**src/rtl/ext_uart_bridge.sv**
```systemverilog
// EXT-port UART bridge: core byte writes -> 8N1 frames on txd, 8N1 frames on rxd -> one-byte holding register.
// Optional receive path is built only when EXT_UART_RX_EN is defined; otherwise cd/crda/rx_err are tied low.
module ext_uart_bridge #(
  parameter int unsigned CLK_DIV   = 434,
  parameter int unsigned DIV_WIDTH = 16
) (
  input  logic       clk,
  input  logic       reset,
  input  logic [7:0] cq,
  input  logic       cwre,
  output logic       cbsy,
  output logic [7:0] cd,
  output logic       crda,
  input  logic       cack,
  output logic       txd,
  input  logic       rxd,
  output logic       rx_err
);

  localparam logic [DIV_WIDTH-1:0] LP_BIT_LAST  = DIV_WIDTH'(CLK_DIV - 1);
  localparam logic [DIV_WIDTH-1:0] LP_HALF_LAST = DIV_WIDTH'(CLK_DIV / 2 - 1);
  localparam logic [DIV_WIDTH-1:0] LP_ONE       = DIV_WIDTH'(1);

  typedef enum logic [1:0] {TX_IDLE, TX_SHIFT, TX_STOP} tx_state_t;

  tx_state_t            r_tx_state, w_tx_state_nxt;
  logic [DIV_WIDTH-1:0] r_tx_cnt, w_tx_cnt_nxt;
  logic [3:0]           r_tx_idx, w_tx_idx_nxt;
  logic [8:0]           r_tx_sh, w_tx_sh_nxt;
  logic                 w_tx_bit_end;

  always_ff @(posedge clk) begin
    if (!reset) begin
      r_tx_state <= TX_IDLE;
      r_tx_cnt   <= '0;
      r_tx_idx   <= '0;
      r_tx_sh    <= '1;
    end else begin
      r_tx_state <= w_tx_state_nxt;
      r_tx_cnt   <= w_tx_cnt_nxt;
      r_tx_idx   <= w_tx_idx_nxt;
      r_tx_sh    <= w_tx_sh_nxt;
    end
  end

  // Start bit sits in sh[0] below the data so SHIFT emits 9 bits straight off the LSB.
  always_comb begin
    w_tx_state_nxt = r_tx_state;
    w_tx_cnt_nxt   = r_tx_cnt;
    w_tx_idx_nxt   = r_tx_idx;
    w_tx_sh_nxt    = r_tx_sh;
    w_tx_bit_end   = (r_tx_cnt == LP_BIT_LAST);
    case (r_tx_state)
      TX_IDLE: begin
        if (cwre) begin
          w_tx_state_nxt = TX_SHIFT;
          w_tx_sh_nxt    = {cq, 1'b0};
          w_tx_cnt_nxt   = '0;
          w_tx_idx_nxt   = '0;
        end
      end
      TX_SHIFT: begin
        if (w_tx_bit_end) begin
          w_tx_cnt_nxt = '0;
          w_tx_sh_nxt  = {1'b1, r_tx_sh[8:1]};
          if (r_tx_idx == 4'd8) w_tx_state_nxt = TX_STOP;
          else                  w_tx_idx_nxt   = r_tx_idx + 4'd1;
        end else begin
          w_tx_cnt_nxt = r_tx_cnt + LP_ONE;
        end
      end
      TX_STOP: begin
        if (w_tx_bit_end) begin
          w_tx_cnt_nxt   = '0;
          w_tx_state_nxt = TX_IDLE;
        end else begin
          w_tx_cnt_nxt = r_tx_cnt + LP_ONE;
        end
      end
      default: w_tx_state_nxt = TX_IDLE;
    endcase
  end

  assign cbsy = (r_tx_state != TX_IDLE);
  assign txd  = (r_tx_state == TX_SHIFT) ? r_tx_sh[0] : 1'b1;

`ifdef EXT_UART_RX_EN
  typedef enum logic [1:0] {RX_IDLE, RX_START, RX_DATA, RX_STOP} rx_state_t;

  rx_state_t            r_rx_state, w_rx_state_nxt;
  logic                 r_rx_s1, r_rx_s2;
  logic [DIV_WIDTH-1:0] r_rx_cnt, w_rx_cnt_nxt;
  logic [2:0]           r_rx_idx, w_rx_idx_nxt;
  logic [7:0]           r_rx_sh, w_rx_sh_nxt;
  logic                 r_rx_hold, w_rx_hold_nxt;
  logic [7:0]           r_cd, w_cd_nxt;
  logic                 r_crda, w_crda_nxt;
  logic                 r_rx_err, w_rx_err_nxt;

  always_ff @(posedge clk) begin
    if (!reset) begin
      r_rx_s1    <= 1'b1;
      r_rx_s2    <= 1'b1;
      r_rx_state <= RX_IDLE;
      r_rx_cnt   <= '0;
      r_rx_idx   <= '0;
      r_rx_sh    <= '0;
      r_rx_hold  <= 1'b0;
      r_cd       <= '0;
      r_crda     <= 1'b0;
      r_rx_err   <= 1'b0;
    end else begin
      r_rx_s1    <= rxd;
      r_rx_s2    <= r_rx_s1;
      r_rx_state <= w_rx_state_nxt;
      r_rx_cnt   <= w_rx_cnt_nxt;
      r_rx_idx   <= w_rx_idx_nxt;
      r_rx_sh    <= w_rx_sh_nxt;
      r_rx_hold  <= w_rx_hold_nxt;
      r_cd       <= w_cd_nxt;
      r_crda     <= w_crda_nxt;
      r_rx_err   <= w_rx_err_nxt;
    end
  end

  always_comb begin
    w_rx_state_nxt = r_rx_state;
    w_rx_cnt_nxt   = r_rx_cnt;
    w_rx_idx_nxt   = r_rx_idx;
    w_rx_sh_nxt    = r_rx_sh;
    w_rx_hold_nxt  = r_rx_hold;
    w_cd_nxt       = r_cd;
    w_crda_nxt     = r_crda;
    w_rx_err_nxt   = 1'b0;
    if (cack && r_crda) w_crda_nxt = 1'b0;
    case (r_rx_state)
      RX_IDLE: begin
        w_rx_cnt_nxt = '0;
        // After a framing error the line must go high before a new start is accepted.
        if (r_rx_hold) begin
          if (r_rx_s2) w_rx_hold_nxt = 1'b0;
        end else if (!r_rx_s2) begin
          w_rx_state_nxt = RX_START;
        end
      end
      RX_START: begin
        if (r_rx_cnt == LP_HALF_LAST) begin
          w_rx_cnt_nxt   = '0;
          w_rx_idx_nxt   = '0;
          w_rx_state_nxt = r_rx_s2 ? RX_IDLE : RX_DATA;
        end else begin
          w_rx_cnt_nxt = r_rx_cnt + LP_ONE;
        end
      end
      RX_DATA: begin
        if (r_rx_cnt == LP_BIT_LAST) begin
          w_rx_cnt_nxt = '0;
          w_rx_sh_nxt  = {r_rx_s2, r_rx_sh[7:1]};
          if (r_rx_idx == 3'd7) w_rx_state_nxt = RX_STOP;
          else                  w_rx_idx_nxt   = r_rx_idx + 3'd1;
        end else begin
          w_rx_cnt_nxt = r_rx_cnt + LP_ONE;
        end
      end
      RX_STOP: begin
        if (r_rx_cnt == LP_BIT_LAST) begin
          w_rx_cnt_nxt   = '0;
          w_rx_state_nxt = RX_IDLE;
          if (!r_rx_s2) begin
            w_rx_err_nxt  = 1'b1;
            w_rx_hold_nxt = 1'b1;
          end else if (!r_crda || cack) begin
            w_cd_nxt   = r_rx_sh;
            w_crda_nxt = 1'b1;
          end else begin
            w_rx_err_nxt = 1'b1;
          end
        end else begin
          w_rx_cnt_nxt = r_rx_cnt + LP_ONE;
        end
      end
      default: w_rx_state_nxt = RX_IDLE;
    endcase
  end

  assign cd     = r_cd;
  assign crda   = r_crda;
  assign rx_err = r_rx_err;
`else
  logic w_unused_rx;
  assign w_unused_rx = rxd ^ cack;
  assign cd          = '0;
  assign crda        = 1'b0;
  assign rx_err      = 1'b0;
`endif

endmodule

```
**config.mk**
```make
export PLATFORM = asap7
export DESIGN_NAME = ext_uart_bridge
export DESIGN_NICKNAME = d
export VERILOG_FILES = /design/src/rtl/ext_uart_bridge.sv
export SDC_FILE = /design/constraint.sdc
export NUM_CORES = 1
export LEC_CHECK = 0
export BUFFER_PORTS_ARGS = -buffer_cell BUFx4_ASAP7_75t_R
export CAP_MARGIN = 10
export CORE_UTILIZATION = 37
export CORNER = BC
export CTS_CLUSTER_DIAMETER = 30
export DETAILED_ROUTE_END_ITERATION = 8
export GPL_TIMING_DRIVEN = 0
export HOLD_SLACK_MARGIN = 6.0
export PLACE_DENSITY = 0.6
export SYNTH_ARGS = -nofsm -noshare
export SYNTH_HDL_FRONTEND = slang
export SYNTH_SLANG_ARGS = --single-unit
```
**constraint.sdc**
```tcl
# times in ps, capacitances in fF
create_clock -name clk -period 455 [get_ports clk]
set_input_delay 91 -clock clk [delete_from_list [all_inputs] [get_ports clk]]
set_output_delay 91 -clock clk [all_outputs]
set_load 1 [all_outputs]
```
==> impl_metrics.json <==
{
  "grt_pass1_wl_um": 825,
  "dr_total_vias": 2021,
  "r2r_slack_ps": 258,
  "synthArstFlopShare_pct": 0,
  "row_count": 31,
  "hold_class": "register to register",
  "cts_tree": "built",
  "layout_min_cycle_time_ps": 264.6,
  "rr_startpoint": "r_tx_cnt[11]",
  "worstSetupPathType": "register to primary output",
  "final_cell_mix": "DFFHQNx1 (31), AO21x1 (27), BUFx2 (24)",
  "start_util_pct": 38.43,
  "cts_buffer_depth": 2,
  "dr_wl_m4_um": 33,
  "cts_resized": 0,
  "drcViolationCount": 0,
  "critPathTopFamily": "buffers and inverters",
  "fp.coreArea_um2": 72.32,
  "clkSlewWorstSetupHoldPaths_ps": 23,
  "powerDensity_nw_per_um2": 6660,
  "ios": 25,
  "clockRootBuffer": "BUFx2",
  "yosys.area.top_type": "DFFHQNx1",
  "setup_violations": 0,
  "dr_wl_m3_um": 232,
  "synth-main-ff-cell": "DFFHQNx1",
  "rsz0062_at_grt": "no",
  "final_antenna_net_count": 0,
  "place_ws_ps": 208.5,
  "die_h_um": 10.67,
  "cts_hold_buf": 0,
  "crit_buf_inv": 4,
  "worst_pin_slew_ps": 41.83,
  "fin_skew_ps": 3.091,
  "synth.distinct_cells": 33,
  "cts.htree.levels": 2,
  "critPathLaunchType": "register",
  "cp-end-kind": "primary output",
  "final_common_cell": "DFFHQNx1",
  "critPathMaxStageDelay_ps": 38,
  "layout.cells.non_filler": 320,
  "syn_inst": 231,
  "p_leak_nw": 19.74,
  "cp.arrival_ps": 174,
  "final_area_um2": 31.83,
  "crit_fanout": 10,
  "drtPass1Iterations": 4,
  "hpwl_um": 360.3,
  "area_delta_synth_final_pct": 14.53,
  "hold_start": "r_tx_idx[3]",
  "drt_iter0_markers": 54,
  "cap_viol_max_count": 0,
  "num-nets-final": 271,
  "gp_congestion": 0.5294,
  "synth_seq_cells": 31,
  "syn_area_um2": 27.79,
  "first_global_vias": 1849,
  "hold_viol_final": 0,
  "cts_sinks": 31,
  "slew_headroom_pct": 86.93,
  "avgRoutedWirePerCell_um": 1.547,
  "ys_warn_count": 1,
  "drive_gt1_share_pct": 31.40,
  "setup_ws_ps": 190.4,
  "die-area_um2": 113.8,
  "wl_m2_um": 208,
  "gr-total-overflow": 0,
  "track_usage_pct": 5.610,
  "clk_latency_ps": 38,
  "fin_crit_sh_pct": 58.14,
  "status": "finished, final reports clean",
  "synth_top_area_share_pct": 32.53,
  "yosys-top-cells-area": "DFFHQNx1 (33%), AO21x1 (8.5%), OR3x1 (6.6%), BUFx2 (5.0%), AO221x1 (4.7%)",
  "cts_made_buffers": 5,
  "post_dp_cell_area_um2": 31.11,
  "min_to": "r_tx_idx[3]",
  "wirelength_um": 495,
  "seq_area_frac_synth_pct": 32.53,
  "min_path_cells": 1,
  "die-width_um": 10.67,
  "grt_max_degree": 11,
  "portBuffers": 11,
  "required_ps": 364,
  "diodes": 0,
  "post-cts-setup-buffer-count": 0,
  "via_per_inst": 6.316,
  "cp_slowest_cell": "DFFHQNx1",
  "r2r_end": "r_tx_sh[8]",
  "drv_slew": 0,
  "ir_drop_v": 0.001296,
  "reg2regPathDepth": 6,
  "worstPathCellList": "BUFx3, INVx1, BUFx2, OR3x1, BUFx4",
  "avgSynthCellArea_um2": 0.1203,
  "finalSetupTns_ps": 0,
  "fmax_ghz": 3.780,
  "dpl.cell_count": 313
}
==> cells by family (layout without fill, tap and decap cells) <==
kind of cell,Yosys count,in the layout,synth area share (%)
and+or+nand+nor,90,90,30.48
AOI/OAI and AO/OA,55,55,21.98
buffers and inverters,48,66,11.39
DFF,31,31,32.53
xor gates and xnor gates,6,6,3.463
other,1,10,0.1574
==> metal layers <==
metal | vias up | GRT usage (%) | share of wire (%)
M1 | 844 | - | -
M2 | 1074 | 12.96 | 42
M3 | 80 | 10.80 | 47
M4 | 23 | 1.695 | 6.7
M5 | 0 | 1.913 | 4.0
M6 | 0 | 0 | 0
M7 | - | 0 | 0
==> state kept, by name, summed over array words and instances (netlist names) <==
register    flops
r_tx_state      2
r_tx_cnt       16
r_tx_idx        4
r_tx_sh         9
==> layout make-up <==
class,instances,area [um^2]
fillers,389,40.49
multi-input cells,151,15.54
flip-flops and latches,31,9.040
plain buffers,25,2.158
well taps,62,1.808
repair buffers,11,1.123
inverters,23,1.006
clock buffers,7,0.7144
tie cells,10,0.4374
==> worst max path at each step <==
stage,slack [ps],start,endpoint,cells past startpoint
detailed placement,208,cwre,r_tx_cnt[8],7
global placement,207,cwre,r_tx_cnt[8],7
CTS,191,r_tx_state[1],txd,5
finish,190,r_tx_state[1],txd,5
global route,185,r_tx_state[1],txd,5
floorplan,238,cwre,r_tx_cnt[8],6
==> report_power, final <==
group	total, mW	internal [mW]	switching [mW]	leakage, nW
Sequential	0.108	0.106	0.00205	4.80
Combinational	0.0329	0.0168	0.0161	14.4
Clock	0.0713	0.0349	0.0365	0.533
==> per-stage QoR <==
step                      power (mW)  utilization (%)  hold WS (ps)
after CTS                     0.2128            44.01         44.29
after global routing          0.2173            44.01         46.77
final                         0.2120            44.01         44.05
after floorplan               0.1382                -         41.63
after global placement        0.1448            43.02         44.04
after detailed placement      0.1447            43.02         43.59
==> Yosys cell counts (2+ instances only) <==
cell type / n
AND2x2: 12
AND3x1: 13
AND4x1: 3
AND5x1: 4
AO21x1: 27
AO221x1: 9
BUFx2: 19
BUFx6f: 4
DFFHQNx1: 31
INVx1: 23
NAND2x1: 12
NAND3x1: 2
NOR2x1: 4
OA211x2: 3
OA21x2: 5
OAI21x1: 7
OR2x2: 7
OR3x1: 21
OR4x1: 6
OR5x1: 2
XOR2x2: 5
(Power assumes the default switching activity.)
